<file path="src/rtl/cache_axi_rd_arbiter.sv">
// cache_axi_rd_arbiter: shares one AXI read channel between icache and dcache.
// One burst in flight; dcache reads wait while any dcache write is outstanding.
module cache_axi_rd_arbiter #(
    parameter logic [3:0]  ICACHE_ID = 4'd0,
    parameter logic [3:0]  DCACHE_ID = 4'd1,
    parameter int unsigned WR_CNT_W  = 4
) (
    input  logic        clk,
    input  logic        rst,

    input  logic [31:0] i_araddr,
    input  logic [7:0]  i_arlen,
    input  logic        i_arvalid,
    output logic        i_arready,
    output logic [31:0] i_rdata,
    output logic        i_rlast,
    output logic        i_rvalid,
    input  logic        i_rready,

    input  logic [31:0] d_araddr,
    input  logic [7:0]  d_arlen,
    input  logic        d_arvalid,
    output logic        d_arready,
    output logic [31:0] d_rdata,
    output logic        d_rlast,
    output logic        d_rvalid,
    input  logic        d_rready,

    output logic [3:0]  m_arid,
    output logic [31:0] m_araddr,
    output logic [7:0]  m_arlen,
    output logic        m_arvalid,
    input  logic        m_arready,
    input  logic [31:0] m_rdata,
    input  logic        m_rlast,
    input  logic        m_rvalid,
    output logic        m_rready,

    input  logic        m_awvalid,
    input  logic        m_awready,
    input  logic        m_bvalid,
    input  logic        m_bready
);

    typedef enum logic [1:0] {
        IDLE = 2'd0,
        AR   = 2'd1,
        DATA = 2'd2
    } state_t;

    typedef enum logic [1:0] {
        OWN_NONE = 2'd0,
        OWN_I    = 2'd1,
        OWN_D    = 2'd2
    } owner_t;

    state_t state, state_nxt;
    owner_t owner, owner_nxt;

    // 1: the most recent grant went to dcache, so icache wins the next tie
    logic last_d, last_d_nxt;

    logic [WR_CNT_W-1:0] wr_cnt;
    logic wr_inc, wr_dec;
    logic d_ok, grant_i, grant_d;
    logic in_ar, in_data;
    logic ar_i, ar_d, dt_i, dt_d;

    assign wr_inc = m_awvalid & m_awready;
    assign wr_dec = m_bvalid & m_bready;

    assign d_ok    = d_arvalid & (wr_cnt == '0);
    assign grant_d = (state == IDLE) & d_ok & (~i_arvalid | ~last_d);
    assign grant_i = (state == IDLE) & i_arvalid & ~grant_d;

    assign in_ar   = (state == AR);
    assign in_data = (state == DATA);
    assign ar_i    = in_ar & (owner == OWN_I);
    assign ar_d    = in_ar & (owner == OWN_D);
    assign dt_i    = in_data & (owner == OWN_I);
    assign dt_d    = in_data & (owner == OWN_D);

    always_ff @(posedge clk or negedge rst) begin
        if (!rst) begin
            state  <= IDLE;
            owner  <= OWN_NONE;
            last_d <= 1'b0;
        end else begin
            state  <= state_nxt;
            owner  <= owner_nxt;
            last_d <= last_d_nxt;
        end
    end

    always_comb begin
        state_nxt  = state;
        owner_nxt  = owner;
        last_d_nxt = last_d;
        unique case (state)
            IDLE: begin
                if (grant_d) begin
                    state_nxt  = AR;
                    owner_nxt  = OWN_D;
                    last_d_nxt = 1'b1;
                end else if (grant_i) begin
                    state_nxt  = AR;
                    owner_nxt  = OWN_I;
                    last_d_nxt = 1'b0;
                end
            end
            AR: begin
                if (m_arready) begin
                    state_nxt = DATA;
                end
            end
            DATA: begin
                if (m_rvalid & m_rready & m_rlast) begin
                    state_nxt = IDLE;
                    owner_nxt = OWN_NONE;
                end
            end
            default: begin
                state_nxt = IDLE;
                owner_nxt = OWN_NONE;
            end
        endcase
    end

    // Saturating counter; an illegal step is flagged by the assertion below
    always_ff @(posedge clk or negedge rst) begin
        if (!rst) begin
            wr_cnt <= '0;
        end else if (wr_inc & ~wr_dec & (wr_cnt != '1)) begin
            wr_cnt <= wr_cnt + 1'b1;
        end else if (wr_dec & ~wr_inc & (wr_cnt != '0)) begin
            wr_cnt <= wr_cnt - 1'b1;
        end
    end

    assign m_arvalid = in_ar;
    assign m_araddr  = ar_i ? i_araddr : (ar_d ? d_araddr : 32'd0);
    assign m_arlen   = ar_i ? i_arlen : (ar_d ? d_arlen : 8'd0);
    assign m_arid    = ar_i ? ICACHE_ID : (ar_d ? DCACHE_ID : 4'd0);
    assign i_arready = ar_i & m_arready;
    assign d_arready = ar_d & m_arready;

    assign m_rready = (dt_i & i_rready) | (dt_d & d_rready);

    assign i_rvalid = dt_i & m_rvalid;
    assign i_rlast  = dt_i & m_rlast;
    assign i_rdata  = dt_i ? m_rdata : 32'd0;
    assign d_rvalid = dt_d & m_rvalid;
    assign d_rlast  = dt_d & m_rlast;
    assign d_rdata  = dt_d ? m_rdata : 32'd0;

    wr_cnt_no_overflow: assert property (
        @(posedge clk) disable iff (!rst)
        !(wr_inc && !wr_dec && (wr_cnt == '1))
    );

    wr_cnt_no_underflow: assert property (
        @(posedge clk) disable iff (!rst)
        !(wr_dec && !wr_inc && (wr_cnt == '0))
    );

    owner_matches_state: assert property (
        @(posedge clk) disable iff (!rst)
        ((state == IDLE) == (owner == OWN_NONE))
    );

endmodule

</file>
<file path="config.mk">
export PLATFORM = ihp-sg13g2
export DESIGN_NAME = cache_axi_rd_arbiter
export DESIGN_NICKNAME = d
export VERILOG_FILES = /design/src/rtl/cache_axi_rd_arbiter.sv
export SDC_FILE = /design/constraint.sdc
export NUM_CORES = 1
export LEC_CHECK = 0
export BUFFER_PORTS_ARGS = -buffer_cell sg13g2_buf_2
export CAP_MARGIN = 20
export CORE_MARGIN = 20
export CORE_UTILIZATION = 30
export CTS_CLUSTER_DIAMETER = 40
export DETAILED_ROUTE_END_ITERATION = 6
export GPL_TIMING_DRIVEN = 1
export PLACE_DENSITY = 0.83
export RECOVER_POWER = 25
export SYNTH_ARGS = -nofsm -noshare
export SYNTH_HDL_FRONTEND = slang
export SYNTH_SLANG_ARGS = --single-unit
</file>
<file path="constraint.sdc">
create_clock -name clk -period 0.9 [get_ports clk]
set_input_delay 0.18 -clock clk [delete_from_list [all_inputs] [get_ports clk]]
set_output_delay 0.18 -clock clk [all_outputs]
set_load 0.01 [all_outputs]
</file>
<file path="ihp-sg13g2_excerpts/config.mk">
# From ihp-sg13g2/config.mk (excerpt)
# The design's config.mk overrides what is set with ?=.
export DONT_USE_CELLS += \
sg13g2_lgcp_1 \
sg13g2_sighold \
sg13g2_slgcp_1 \
sg13g2_dfrbp_2
export CORE_MARGIN ?= 17.5
export PLACE_DENSITY ?= 0.65
export MIN_ROUTING_LAYER    ?= Metal2
export MAX_ROUTING_LAYER    ?= Metal5
</file>
<file path="ihp-sg13g2_excerpts/tech.lef">
# From ihp-sg13g2/lef/sg13g2_tech.lef (excerpt)
LAYER Metal2
  TYPE ROUTING ;
  DIRECTION VERTICAL ;
  PITCH 0.48 ;
  WIDTH 0.20 ;
END Metal2
LAYER Metal3
  TYPE ROUTING ;
  DIRECTION HORIZONTAL ;
  PITCH 0.42 ;
  WIDTH 0.20 ;
END Metal3
LAYER Metal4
  TYPE ROUTING ;
  DIRECTION VERTICAL ;
  PITCH 0.48 ;
  WIDTH 0.20 ;
END Metal4
LAYER Metal5
  TYPE ROUTING ;
  DIRECTION HORIZONTAL ;
  PITCH 0.42 ;
  WIDTH 0.20 ;
END Metal5
# From ihp-sg13g2/lef/sg13g2_stdcell.lef (excerpt)
SITE CoreSite
  CLASS CORE ;
  SIZE 0.48 BY 3.78 ;
END CoreSite
</file>
<file path="ihp-sg13g2_excerpts/setRC.tcl">
# From ihp-sg13g2/setRC.tcl (excerpt)
# kohm/um and pF/um, for estimates until the routed wires are extracted.
set_layer_rc -layer Metal2 -resistance 2.53519E-03 -capacitance 1.69121E-04
set_layer_rc -layer Metal3 -resistance 1.54329E-03 -capacitance 1.82832E-04
set_layer_rc -layer Metal4 -resistance 6.31424E-04 -capacitance 1.66454E-04
set_layer_rc -layer Metal5 -resistance 6.84051E-04 -capacitance 8.57431E-05
set_wire_rc -signal -resistance 2.07259E-03 -capacitance 1.73072E-04
set_wire_rc -clock -resistance 2.48603E-03 -capacitance 1.44812E-04
</file>
<file path="ihp-sg13g2_excerpts/cells.lib">
/* An excerpt, not the whole library; the values are those that the flow read. It holds, for a
   selection of cell families, the type with the most instances after synthesis (run 1). Some cells
   of the worst setup path after synthesis (run 1) are included. Some of that path's arcs have their
   delay table, in full. Everything else is left out. */
/* ihp-sg13g2/lib/sg13g2_stdcell_typ_1p20V_25C.lib */
library (sg13g2_stdcell_typ_1p20V_25C) {
  delay_model : table_lookup;
  capacitive_load_unit (1,pf);
  leakage_power_unit : "1pW";
  time_unit : "1ns";
  voltage_unit : "1V";
  nom_temperature : 25;
  nom_voltage : 1.2;
  operating_conditions (sg13g2_stdcell_typ_1p20V_25C) {
    process : 1;
    temperature : 25;
    voltage : 1.2;
  }
  lu_table_template (TIMING_DELAY_7x7ds1) {
    variable_1 : input_net_transition;
    variable_2 : total_output_net_capacitance;
  }
  cell (sg13g2_a22oi_1) {
    area : 10.8486;
    cell_leakage_power : 138.865;
    pin (Y) {
      direction : "output";
      function : "!((A1*A2)+(B1*B2))";
    }
    pin (A1) {
      direction : "input";
      capacitance : 0.00310361;
    }
    pin (A2) {
      direction : "input";
      capacitance : 0.00309569;
    }
    pin (B1) {
      direction : "input";
      capacitance : 0.00303787;
    }
    pin (B2) {
      direction : "input";
      capacitance : 0.00301539;
    }
  }
  cell (sg13g2_and2_1) {
    area : 9.072;
    cell_leakage_power : 137.61;
    pin (X) {
      direction : "output";
      function : "(A*B)";
    }
    pin (A) {
      direction : "input";
      capacitance : 0.00254256;
    }
    pin (B) {
      direction : "input";
      capacitance : 0.00253612;
    }
  }
  cell (sg13g2_buf_8) {
    area : 23.5872;
    cell_leakage_power : 692.69;
    pin (X) {
      direction : "output";
      function : "A";
    }
    pin (A) {
      direction : "input";
      capacitance : 0.00856578;
    }
  }
  cell (sg13g2_inv_1) {
    area : 5.4432;
    cell_leakage_power : 63.0032;
    pin (Y) {
      direction : "output";
      function : "!(A)";
      timing () {
        related_pin : "A";
        timing_sense : negative_unate;
        timing_type : combinational;
        cell_rise (TIMING_DELAY_7x7ds1) {
          index_1 ("0.0186, 0.0966, 0.174, 0.3294, 0.6408, 1.263, 2.5074");
          index_2 ("0.001, 0.0234, 0.039, 0.0648, 0.108, 0.18, 0.3");
          values ( \
            "0.0205647, 0.0848969, 0.128137, 0.199515, 0.318905, 0.518173, 0.849492", \
            "0.0398334, 0.127379, 0.172342, 0.243951, 0.363448, 0.563548, 0.894211", \
            "0.0494593, 0.16103, 0.211237, 0.285953, 0.405855, 0.604919, 0.93662", \
            "0.06145, 0.213087, 0.276414, 0.363301, 0.491278, 0.693125, 1.02497", \
            "0.0755205, 0.288689, 0.374069, 0.487653, 0.64212, 0.86334, 1.20383", \
            "0.0904964, 0.386189, 0.508826, 0.663145, 0.869187, 1.1435, 1.52963", \
            "0.103076, 0.507299, 0.680755, 0.904929, 1.19043, 1.56201, 2.05537" \
          );
        }
      }
    }
    pin (A) {
      direction : "input";
      capacitance : 0.00286745;
    }
  }
  cell (sg13g2_nand2b_2) {
    area : 14.5152;
    pin (Y) {
      direction : "output";
      function : "!(!A_N*B)";
      timing () {
        related_pin : "A_N";
        timing_sense : positive_unate;
        timing_type : combinational;
        cell_fall (TIMING_DELAY_7x7ds1) {
          index_1 ("0.0186, 0.0966, 0.174, 0.3294, 0.6408, 1.263, 2.5074");
          index_2 ("0.001, 0.0468, 0.078, 0.1296, 0.216, 0.36, 0.6");
          values ( \
            "0.0842136, 0.188233, 0.254974, 0.364938, 0.548765, 0.855287, 1.36588", \
            "0.122387, 0.226631, 0.293458, 0.40356, 0.587554, 0.894106, 1.40512", \
            "0.148539, 0.254066, 0.320917, 0.431082, 0.615266, 0.92166, 1.43262", \
            "0.18721, 0.295218, 0.362141, 0.472347, 0.656424, 0.963047, 1.47398", \
            "0.240283, 0.354225, 0.421262, 0.53126, 0.715459, 1.02227, 1.53309", \
            "0.305728, 0.43165, 0.497936, 0.608675, 0.79228, 1.09934, 1.60973", \
            "0.386684, 0.53154, 0.601177, 0.71073, 0.894434, 1.20021, 1.71059" \
          );
        }
      }
    }
    pin (A_N) {
      direction : "input";
      capacitance : 0.00219968;
    }
    pin (B) {
      direction : "input";
      capacitance : 0.00561566;
    }
  }
  cell (sg13g2_o21ai_1) {
    area : 9.072;
    cell_leakage_power : 126.64;
    pin (Y) {
      direction : "output";
      function : "!((A1+A2)*B1)";
    }
    pin (A1) {
      direction : "input";
      capacitance : 0.00337155;
    }
    pin (A2) {
      direction : "input";
      capacitance : 0.0033406;
    }
    pin (B1) {
      direction : "input";
      capacitance : 0.00320963;
    }
  }
}
</file>
## Cells and area after synthesis (run 1), for the excerpt's cell types

Cells by type:

| cell type | count | area of all instances (µm²) |
|---|---|---|
| and2_1 | 69 | 626.0 |
| inv_1 | 47 | 255.8 |
| a22oi_1 | 42 | 455.6 |
| buf_8 | 11 | 259.5 |
| o21ai_1 | 10 | 90.7 |
| nand2b_2 | 4 | 58.1 |
| other types (20) | 61 | 961.6 |
| all cells | 244 | 2707.3 |

## Worst setup path after synthesis (run 1), arc by arc

Ideal clock, no wire load.

| start of the path | value |
|---|---|
| path kind | reg2out |
| clock arrival at the launching flip-flop | 0.0000 ns |

Arc by arc:

| cell type | arc | edges | input transition (ns) | output load (pF) | cell delay (ns) |
|---|---|---|---|---|---|
| dfrbpq_1 | CLK->Q | rise->fall | 0.0000 | 0.0218 | 0.1963 |
| nand2b_2 | A_N->Y | fall->fall | 0.0742 | 0.0225 | 0.1604 |
| nor2_2 | B->Y | fall->rise | 0.0806 | 0.0380 | 0.1697 |
| buf_8 | A->X | rise->rise | 0.1747 | 0.0383 | 0.1337 |
| a22oi_1 | A2->Y | rise->fall | 0.0392 | 0.0028 | 0.0642 |
| inv_1 | A->Y | fall->rise | 0.0483 | 0.0100 | 0.0573 |

| at the end point | value |
|---|---|
| arrival time | 0.7816 ns |
| data required time | 0.7200 ns |
| path slack | -0.0616 ns |

==> results.md, run 1 <==
- Kind of path behind the tightest hold check: input pin to flip-flop
- Post-route design area: 5570 sq um
- Final Cycle Share: 130%
- Initial antenna violation count: 0
- Worst Path Required: about 0.72 ns
- Wire length of the first global-routing pass: roughly 19000 um
- Number of setup violations in the final report: 113
- Reg-to-reg startpoint: owner[0]$_DFFE_PN0P_
- Clock slew seen by the registers of the worst setup and hold paths: 0.04 ns
- Area grow syn2layout: 106%
- Vias in the first global route: 2386
- Metal2 WL: between 8000 and 9000 um
- Cell with the most instances after synthesis: sg13g2_and2_1
- Post-synthesis average cell area: 11.1 sq um
- Clock tree root driver cell: sg13g2_buf_4
- Count of placed standard cells including taps: 506
- WHS: 0.180 ns
- Share of cells above drive strength 1: 55.6%
- Combined global-route utilization of all metal layers: 9.44%
- Cell Area, Synth: 2710 sq um
- Worst path top cell family by delay: simple AND/OR/NAND/NOR gates
- Starting density of the core: 31.6%
- CP cell instances: nand2b_2 > nor2_2 > buf_8 > buf_16 > and2_1 > buf_2
- Worst R2R End: state[1]$_DFFE_PN0P_
- Maximum clock insertion buffer count: 2
- Horizontal extent of the die: 135 um
- GRT Residual Overflow: 0
- Unrepaired setup endpoints after global routing: yes
- Highest achievable clock rate: 852 MHz
- Wire length on Metal4: 375 um
- Violated checks: negative setup slack
- Post-detail-place hpwl: around 12000 um
- Crit path to: d_rdata[21]
- GP Congestion: 0.585
- Total die area: 18200 sq um
- Remaining number of nets flagged by the antenna check after routing: 0
- Placeable core region: 8580 sq um
- Cell with the biggest individual delay on the critical path: sg13g2_dfrbpq_2
- Arrival time reported for the critical path endpoint: about 0.99 ns
- Max-fanout violation count: 0
- Number of iterations in the first detailed-routing pass: 4
- Worst-path maximum fanout: 8
- Netlist cell types: 26
- Critical path depth: 6
- Final hold violation count: 0
- Tap cell count: 0
- Metal3 routed wirelength: 5440 um
- CP bufs+invs: 3
- Non-Filler Instances: 522
- Largest vdd supply drop: 7.20 mV
- CTS tree: done
- Setup_tns: -27.22 ns
- Leakage power of the design: 245 nW
- Synthesis Warnings: 1
- Worst clock skew on the final layout: about 0.0011 ns
- Max-cap violations: 0
- Seq/Total Area, Yosys: 16.3%
- Latest clock arrival within the worst-skew pair: 0.16 ns
- Top-level port count: 241
- Mean number of vias per cell: slightly below 5
- Source of the critical timing path: state[0]$_DFFE_PN0P_
- Via total after detailed routing: 2528
- Floorplan die height: 135 um
- Cells on worst reg2reg path: 6
- Count of inserted antenna diode cells: 0
- Relative slew margins: 91.1%
- Result of the run: finished, violations left
- Cell types with the largest area share after synthesis: sg13g2_and2_1 23%, sg13g2_a22oi_1 17%, sg13g2_dfrbpq_1 16%
- Minimum setup slack in the final design: -0.274 ns
- Iter 0 DRT Violations: 153
- Category of the worst setup path launch point: flip-flop
- Max incr delay on CP: about 0.19 ns
- IO buf count: around 240
- Number of synthesized register bits: 9
- Reg-to-reg slack, setup: 0.05 ns
- Power density of the placed cells: 628 nW/um^2
- Synth area leader: sg13g2_and2_1
- Type of the worst setup path: flip-flop to output port
- Measured slew at the worst slew-check pin: 0.224 ns
- Setup WS pre-CTS: -0.114 ns
- Total number of clock tree sinks: 9
- Synthesized instance count: ~240
- Fraction of post-synthesis cell area in the top cell type by area: 23.1%
- Placed Instance Area: 5030 sq um
- Capturing element type of the critical path: output port
- Max Slew Vio Count: 0
- Cell types with the highest counts after synthesis: 69 x sg13g2_and2_1, 47 x sg13g2_inv_1, 42 x sg13g2_a22oi_1
- Wire per inst: ~27 um
- CTS Buf Count: 3
- Nets@finish: between 600 and 700
- Drc violations: 0
- Top_reg_cell synth: sg13g2_dfrbpq_1
- Number of H-tree levels: 1
- Floorplan row count: 24
- Final critical delay including setup and external delays: 1.17 ns
- Pin count of the biggest net entering global routing: 9
- Final WL: about 14000 um
-- worst min path at each step --
stage               cells past startpoint                     to          startpoint  slack [ns]
finish                                  2   state[0]$_DFFE_PN0P_           m_arready        0.18
global route                            2   state[0]$_DFFE_PN0P_           m_arready        0.18
CTS                                     1  wr_cnt[2]$_DFFE_PN0P_                 rst        0.18
detailed placement                      1     last_d$_DFFE_PN0P_  last_d$_DFFE_PN0P_        0.30
global placement                        1     last_d$_DFFE_PN0P_  last_d$_DFFE_PN0P_        0.30
floorplan                               1   state[0]$_DFFE_PN0P_           m_arready        0.27
-- power by group --
part | internal (W) | total [W] | switching [W]
sequential | 0.000744 | 0.000831 | 0.0000864
clock | 0.000125 | 0.000214 | 0.0000884
combinational | 0.00132 | 0.00246 | 0.00114
-- through the flow --
step	util [%]	power [W]
after floorplan	-	0.00193
after global placement	58.6	0.00288
after detailed placement	58.6	0.00293
after CTS	62.8	0.00339
after global routing	65.0	0.00372
final	65.0	0.00350
-- worst reg2reg max path: stages (launching register included) --
cell and delay [ns]:
sg13g2_dfrbpq_2 0.19, sg13g2_buf_2 0.09, sg13g2_nand2b_1 0.10, sg13g2_mux2_1 0.13, sg13g2_buf_1 0.07, sg13g2_o21ai_1 0.10, sg13g2_o21ai_1 0.06
-- layer usage --
layer | vias to the layer above | global-route usage, % | part of all wire (%)
Metal1 | 1355 | - | -
Metal5 | - | 0 | 0
Metal3 | 54 | 13.0 | 39
Metal4 | 0 | 0.0787 | 2.7
Metal2 | 1119 | 26.4 | 58
-- cell type report --
class                           count  area, sq um
Sequential cell                     9          450
Multi-Input combinational cell    169         1710
Clock inverter                      1         5.44
Timing Repair Buffer              290         3090
Tie cell                            3         21.8
Inverter                           47          258
Fill cell                         472         3010
Clock buffer                        3         43.5
-- flip-flops by register name (all words and copies together), names as in the netlist --
name / flops
last_d: 1
state: 2
wr_cnt: 4
owner: 2
-- kinds of logic after synthesis --
logic type             Yosys count  share of synthesized area (%)
AO/OA/AOI/OAI                   57                           22.6
other                            1                          0.268
buffers and inverters           65                           21.2
flip-flops                       9                           16.3
AND/OR/NAND/NOR                110                           38.3
multiplexers                     2                           1.34
-- cell usage in the layout (no fill, tap or decap), types with 2 or more instances in the layout --
cell and n:
sg13g2_buf_2 240, sg13g2_and2_1 69, sg13g2_inv_1 47, sg13g2_a22oi_1 42, sg13g2_buf_1 22, sg13g2_buf_8 21, sg13g2_o21ai_1 10, sg13g2_nand2_1 8
sg13g2_nor2_1 5, sg13g2_nand3_1 5, sg13g2_buf_4 5, sg13g2_dfrbpq_2 5, sg13g2_buf_16 5, sg13g2_nand2b_2 4, sg13g2_nor2_2 4, sg13g2_a21o_1 4
sg13g2_dfrbpq_1 4, sg13g2_nor3_2 3, sg13g2_nand4_1 3, sg13g2_tielo 3, sg13g2_nand2b_1 2, sg13g2_mux2_1 2
-- timing repair --
| action | in CTS | in global routing |
|---|---|---|
| gates resized for setup | 24 | 22 |
| hold buffers | 0 | 0 |
| pin swaps | 13 | 22 |
| setup endpoints to repair | 113 | 118 |
| setup buffers | 16 | 4 |
Power figures use the tool's default switching activity.
==> run 2: changes to the inputs <==
- CORE_ASPECT_RATIO: default -> 0.6
- CORE_UTILIZATION: 30 -> 31
- HOLD_SLACK_MARGIN: default -> 0.05
- PLACE_DENSITY: 0.83 -> 0.86
==> run 2 against run 1 <==
Against the previous run:
- highest routed layer is now Metal5
- clock skew is 0.0016 ns higher
- combinational power increased by 5%
- cell count rose by 1.5%
- the run still ends with negative setup slack unresolved
- core utilization is 5.3 points higher
- global-route usage increased by 0.38 points
==> results.md, run 2 (synthesis gave the netlist of run 1 again) <==
- Placed Instance Area: 5060 sq um (+0.65%)
- Total number of clock tree sinks: 9 (unchanged)
- Kind of path behind the tightest hold check: input pin to flip-flop
- Arrival time reported for the critical path endpoint: 1.02 ns (+0.03 ns)
- Final critical delay including setup and external delays: 1.20 ns (+0.0303 ns)
- Measured slew at the worst slew-check pin: 0.239 ns (+0.0151 ns)
- Horizontal extent of the die: 161 um (+19%)
- Latest clock arrival within the worst-skew pair: 0.17 ns (about the same)
- Leakage power of the design: 217 nW (-11%)
- GRT Residual Overflow: 0 (unchanged)
- Worst clock skew on the final layout: 0.00268 ns (+0.00160 ns)
- Metal2 WL: 7300 um (-8.9%)
- Clock slew seen by the registers of the worst setup and hold paths: 0.04 ns (about the same)
- IO buf count: 237 (unchanged)
- Non-Filler Instances: 530 (+1.5%)
- Largest register FFs: 4 (unchanged)
- Via total after detailed routing: 2597 (+2.7%)
- Area grow syn2layout: 113%
- CTS Buf Count: 3 (unchanged)
- Tap cell count: 0 (unchanged)
- Combined global-route utilization of all metal layers: 9.83% (+0.38 points)
- Metal3 routed wirelength: 6530 um (+20%)
- Number of setup violations in the final report: 115 (+1.8%)
- Post-route design area: 5760 sq um (+3.4%)
- Largest registers: wr_cnt: 4 flops, owner: 2 flops, state: 2 flops
- Source of the critical timing path: owner[0]$_DFFE_PN0P_
- Violated checks: negative setup slack
- Total die area: 18100 sq um (-0.93%)
- Top register by number of flip-flops: wr_cnt
- Type of the worst setup path: flip-flop to output port
- Remaining number of nets flagged by the antenna check after routing: 0 (unchanged)
- Setup_tns: -27.76 ns (-0.542 ns)
- Fillers: 423 (-10%)
- Starting density of the core: 33.0% (+1.5 points)
- CTS tree: done
- Worst R2R End: state[1]$_DFFE_PN0P_
- Count of placed standard cells including taps: 515 (+1.8%)
- Max-fanout violation count: 0 (unchanged)
- Result of the run: finished, violations left
- Crit path to: d_rdata[31]
- Category of the worst setup path launch point: flip-flop
- Post-detail-place hpwl: 12400 um (+0.68%)
- Top-level port count: 241 (unchanged)
- Mean number of vias per cell: 4.90 (+1.2%)
- Unrepaired setup endpoints after global routing: yes
- Reg-to-reg startpoint: owner[0]$_DFFE_PN0P_
- Floorplan row count: 18 (-25%)
- Floorplan die height: 112 um (-17%)
- Multi-input gate area: 1710 sq um (+0.21%)
- Final hold violation count: 0 (unchanged)
- Max-cap violations: 0 (unchanged)
- Iter 0 DRT Violations: 108 (-29%)
- Setup WS pre-CTS: -0.102 ns (+0.0117 ns)
- Number of H-tree levels: 1 (unchanged)
- Initial antenna violation count: 0 (unchanged)
- Wire length of the first global-routing pass: 19800 um (+5.6%)
- GP Congestion: 0.654 (+12%)
- Share of cells above drive strength 1: 55.7% (+0.10 points)
- Vias in the first global route: 2570 (+7.7%)
- Largest vdd supply drop: 12.3 mV (+70%)
- Wire per inst: 26.5 um (about the same)
- Area of all sequential standard cells: 448 sq um (-0.40%)
- Highest achievable clock rate: 830 MHz (-2.5%)
- Commonest non-fill, non-tap cells in the layout: 242 x sg13g2_buf_2, 69 x sg13g2_and2_1, 48 x sg13g2_inv_1
- Number of iterations in the first detailed-routing pass: 4 (unchanged)
- Drc violations: 0 (unchanged)
- Minimum setup slack in the final design: -0.304 ns (-0.0303 ns)
- Maximum clock insertion buffer count: 2 (unchanged)
- Post-route core utilization: 70.3% (+5.3 points)
- Cells on worst reg2reg path: 7 (+1)
- Wire length on Metal4: 217 um (-42%)
- Capturing element type of the critical path: output port
- Final Cycle Share: 134% (+3.4 points)
- Pin count of the biggest net entering global routing: 9 (unchanged)
- Most common cell after layout, fill and taps aside: sg13g2_buf_2
- Max Slew Vio Count: 0 (unchanged)
- Placeable core region: 8200 sq um (-4.4%)
- Relative slew margins: 90.5% (-0.60 points)
- Reg-to-reg slack, setup: -0.08 ns (-0.13 ns)
- Nets@finish: 656 (+1.2%)
- Clock tree root driver cell: sg13g2_buf_4
- Final WL: 14100 um (+1.6%)
- Count of inserted antenna diode cells: 0 (unchanged)
- Worst Path Required: 0.72 ns (about the same)
- Worst-path maximum fanout: 7 (-1)
- Power density of the placed cells: 633 nW/um^2 (+0.78%)
run 2: repair_timing:
action | 4_1_cts | 5_1_grt
endpoints found under the setup margin | 114 | 119
gates cloned | 0 | 0
setup buffers | 11 | 9
hold buffers | 0 | 0
pin swaps | 11 | 11
resized for setup | 46 | 12
run 2: worst max-delay path, cell delays in order (launching register included):
cell	delay [ns]
sg13g2_dfrbpq_2	0.20
sg13g2_nand2b_2	0.13
sg13g2_buf_1	0.09
sg13g2_nor2_2	0.06
sg13g2_buf_8	0.11
sg13g2_buf_8	0.08
sg13g2_and2_1	0.08
sg13g2_buf_2	0.09
run 2: layout make-up:
type	instances	share of cell area, %
clock inverters	1	0.0945
clock buffers	3	0.756
inverters	47	4.44
repair buffers	298	56.9
flip-flops and latches	9	7.78
multi-input cells	169	29.7
tie cells	3	0.378
run 2: stage by stage:
step,total power (W),hold slack [ns]
after CTS,0.00354,0.168
after global routing,0.00390,0.178
after detailed placement,0.00295,0.302
after floorplan,0.00193,0.267
after global placement,0.00290,0.301
final,0.00365,0.173
run 2: worst min-delay path by stage:
| stage | start | slack [ns] | to | cells after the start |
|---|---|---|---|---|
| 3_5_place_dp | last_d$_DFFE_PN0P_ | 0.30 | last_d$_DFFE_PN0P_ | 1 |
| 6_report | m_arready | 0.17 | state[0]$_DFFE_PN0P_ | 2 |
| 3_3_place_gp | last_d$_DFFE_PN0P_ | 0.30 | last_d$_DFFE_PN0P_ | 1 |
| 5_1_grt | rst | 0.18 | wr_cnt[2]$_DFFE_PN0P_ | 1 |
| 2_1_floorplan | m_arready | 0.27 | state[0]$_DFFE_PN0P_ | 1 |
| 4_1_cts | rst | 0.17 | wr_cnt[2]$_DFFE_PN0P_ | 1 |
run 2: per-layer routing:
metal   vias up  part of all wire, %  global-route usage (%)
Metal5        -               0.0071                       0
Metal4        2                  1.5                   0.130
Metal3       44                   46                    16.3
Metal2     1174                   52                    24.0
Metal1     1377                    -                       -
run 2: where the power goes:
group          switching (W)  internal, W  total, W
Sequential         0.0000938     0.000740  0.000834
Clock              0.0000999     0.000126  0.000226
Combinational        0.00118      0.00141   0.00259
==> run 3: changes to the inputs <==
- SETUP_SLACK_MARGIN: default -> 0.05
==> run 3 against run 2 <==
Against the previous run:
- the flow still finishes with violations (negative setup slack)
- sequential share of layout area grew 0.11 points
- hold slack lost 0.0038 ns
- die area is the same
- register-to-register slack is essentially flat
- core utilization shrank 0.66 points
- routed wire length grew 2.8%
- clock skew shrank 0.0013 ns
- via count grew 0.92%
- global-route usage grew 0.12 points
- power grew 5.5%
- fmax grew 0.41%
- final area shrank 0.94%
- highest routed layer is now Metal4
==> results.md, run 3 (synthesis gave the netlist of run 1 again) <==
- Largest registers: wr_cnt: 4 flops, owner: 2 flops, state: 2 flops
- Initial antenna violation count: 0 (unchanged)
- Source of the critical timing path: state[1]$_DFFE_PN0P_
- Multi-input gate area: 1720 sq um (+0.74%)
- Area grow syn2layout: 111%
- Worst-path maximum fanout: 8 (+1)
- Wire length of the first global-routing pass: 20000 um (+1.0%)
- Post-route core utilization: 69.6% (-0.66 points)
- Starting density of the core: 33.0% (unchanged)
- Horizontal extent of the die: 161 um (unchanged)
- Top-level port count: 241 (unchanged)
- Number of iterations in the first detailed-routing pass: 4 (unchanged)
- Combined global-route utilization of all metal layers: 9.95% (+0.12 points)
- GP Congestion: 0.651 (-0.40%)
- CTS tree: done
- Wire length on Metal4: 286 um (+32%)
- Metal3 routed wirelength: 6800 um (+4.1%)
- Max incr delay on CP: 0.19 ns (about the same)
- Final critical delay including setup and external delays: 1.20 ns (-0.00496 ns)
- Non-Filler Instances: 530 (unchanged)
- Mean number of vias per cell: 4.95 (+0.92%)
- CP cell instances: nand2b_2 > nor2_2 > buf_8 > buf_8 > a22oi_1 > inv_1 > buf_2
- Placed Instance Area: 5020 sq um (-0.86%)
- Highest achievable clock rate: 834 MHz (+0.41%)
- GRT Residual Overflow: 0 (unchanged)
- Count of cells along the worst hold path: 2 (unchanged)
- Max Slew Vio Count: 0 (unchanged)
- Post-detail-place hpwl: 12600 um (+1.9%)
- Violated checks: negative setup slack
- Result of the run: finished, violations left
- Final Cycle Share: 133% (-0.55 points)
- Cells on worst reg2reg path: 7 (unchanged)
- Latest clock arrival within the worst-skew pair: 0.17 ns (about the same)
- Hold path endpoint: state[0]$_DFFE_PN0P_
- Vias in the first global route: 2630 (+2.3%)
- Fillers: 415 (-1.9%)
- Floorplan die height: 112 um (unchanged)
- Final WL: 14400 um (+2.8%)
- Leakage power of the design: 221 nW (+1.8%)
- Worst clock skew on the final layout: 0.00140 ns (-0.00128 ns)
- Clock slew seen by the registers of the worst setup and hold paths: 0.04 ns (about the same)
- Pin count of the biggest net entering global routing: 9 (unchanged)
- Total die area: 18100 sq um (unchanged)
- Cell with the biggest individual delay on the critical path: sg13g2_dfrbpq_2
- Reg-to-reg startpoint: owner[0]$_DFFE_PN0P_
- CTS Buf Count: 3 (unchanged)
- Placeable core region: 8200 sq um (unchanged)
- Commonest non-fill, non-tap cells in the layout: 244 x sg13g2_buf_2, 69 x sg13g2_and2_1, 47 x sg13g2_inv_1
- Type of the worst setup path: flip-flop to output port
- Max-fanout violation count: 0 (unchanged)
- Number of H-tree levels: 1 (unchanged)
- Minimum setup slack in the final design: -0.299 ns (+0.00496 ns)
- Hold Path Origin: m_arready
- Capturing element type of the critical path: output port
- Final hold violation count: 0 (unchanged)
- Relative slew margins: 90.5% (about the same)
- Maximum clock insertion buffer count: 2 (unchanged)
- WHS: 0.169 ns (-0.00384 ns)
- Wire per inst: 27.3 um (+2.8%)
- Nets@finish: 656 (unchanged)
- Total number of clock tree sinks: 9 (unchanged)
- Share of cells above drive strength 1: 56.2% (+0.57 points)
- Number of setup violations in the final report: 115 (unchanged)
- Worst R2R End: state[1]$_DFFE_PN0P_
- Post-route design area: 5710 sq um (-0.94%)
- Clock tree root driver cell: sg13g2_buf_4
- Power density of the placed cells: 674 nW/um^2 (+6.5%)
- Hold buffers post-CTS: 0 (unchanged)
- Tap cell count: 0 (unchanged)
- Max-cap violations: 0 (unchanged)
- Worst Path Required: 0.72 ns (about the same)
- Area of all sequential standard cells: 450 sq um (+0.40%)
- Unrepaired setup endpoints after global routing: yes
- Floorplan row count: 18 (unchanged)
- Arrival time reported for the critical path endpoint: 1.02 ns (about the same)
- Iter 0 DRT Violations: 162 (+50%)
- Category of the worst setup path launch point: flip-flop
- Top register by number of flip-flops: wr_cnt
- Metal2 WL: 7360 um (+0.81%)
- Count of inserted antenna diode cells: 0 (unchanged)
- Largest vdd supply drop: 17.3 mV (+41%)
- IO buf count: 237 (unchanged)
- Largest register FFs: 4 (unchanged)
- Kind of path behind the tightest hold check: input pin to flip-flop
- Remaining number of nets flagged by the antenna check after routing: 0 (unchanged)
- Measured slew at the worst slew-check pin: 0.239 ns (-0.00000358 ns)
- Most common cell after layout, fill and taps aside: sg13g2_buf_2
- Count of placed standard cells including taps: 510 (-0.97%)
- Reg-to-reg slack, setup: -0.09 ns (about the same)
- Via total after detailed routing: 2621 (+0.92%)
- Most used cell, CP: sg13g2_buf_8
- Setup WS pre-CTS: -0.122 ns (-0.0200 ns)
- Drc violations: 0 (unchanged)
==> run 3: stage by stage <==
stage / TNS, ns / total power, W
after global placement: -6.77 / 0.00288
final: -26.84 / 0.00385
after floorplan: -3.05 / 0.00193
after global routing: -34.77 / 0.00409
after CTS: -25.84 / 0.00357
after detailed placement: -8.00 / 0.00295
==> run 3: layout make-up <==
type / instances / share of cell area (%)
flip-flops and latches: 9 / 7.89
repair buffers: 298 / 56.2
clock buffers: 3 / 0.763
inverters: 47 / 4.52
clock inverters: 1 / 0.0954
tie cells: 3 / 0.382
multi-input cells: 169 / 30.2
==> run 3: power by group <==
part	switching (W)	internal (W)	total [W]
clock	0.0000994	0.000126	0.000225
sequential	0.0000927	0.000744	0.000837
combinational	0.00124	0.00155	0.00279
==> run 3: repair_timing <==
| item | in CTS | in global routing |
|---|---|---|
| pin swaps | 14 | 12 |
| gates resized for setup | 40 | 20 |
| setup buffers | 14 | 7 |
| endpoints found under the setup margin | 118 | 121 |
==> run 3: metal layers <==
layer / part of all wire, % / GRT usage (%)
Metal2: 51 / 24.3
Metal4: 2.0 / 0
Metal5: 0 / 0
Metal3: 47 / 16.5
==> run 3: worst max path at each step <==
| stage | endpoint | slack (ns) | cells past startpoint |
|---|---|---|---|
| 6_report | m_araddr[24] | -0.30 | 7 |
| 4_1_cts | d_rdata[16] | -0.29 | 6 |
| 3_3_place_gp | d_rdata[12] | -0.10 | 6 |
| 2_1_floorplan | m_araddr[29] | -0.04 | 5 |
| 5_1_grt | m_araddr[24] | -0.37 | 7 |
| 3_5_place_dp | m_araddr[23] | -0.12 | 7 |
==> run 3: worst max-delay path: cells and delay by family, from the launching register on <==
kind / cells / cell delay [ns]
buffers and inverters: 4 / 0.33
AO/OA/AOI/OAI: 1 / 0.08
flip-flops: 1 / 0.19
AND/OR/NAND/NOR: 2 / 0.24
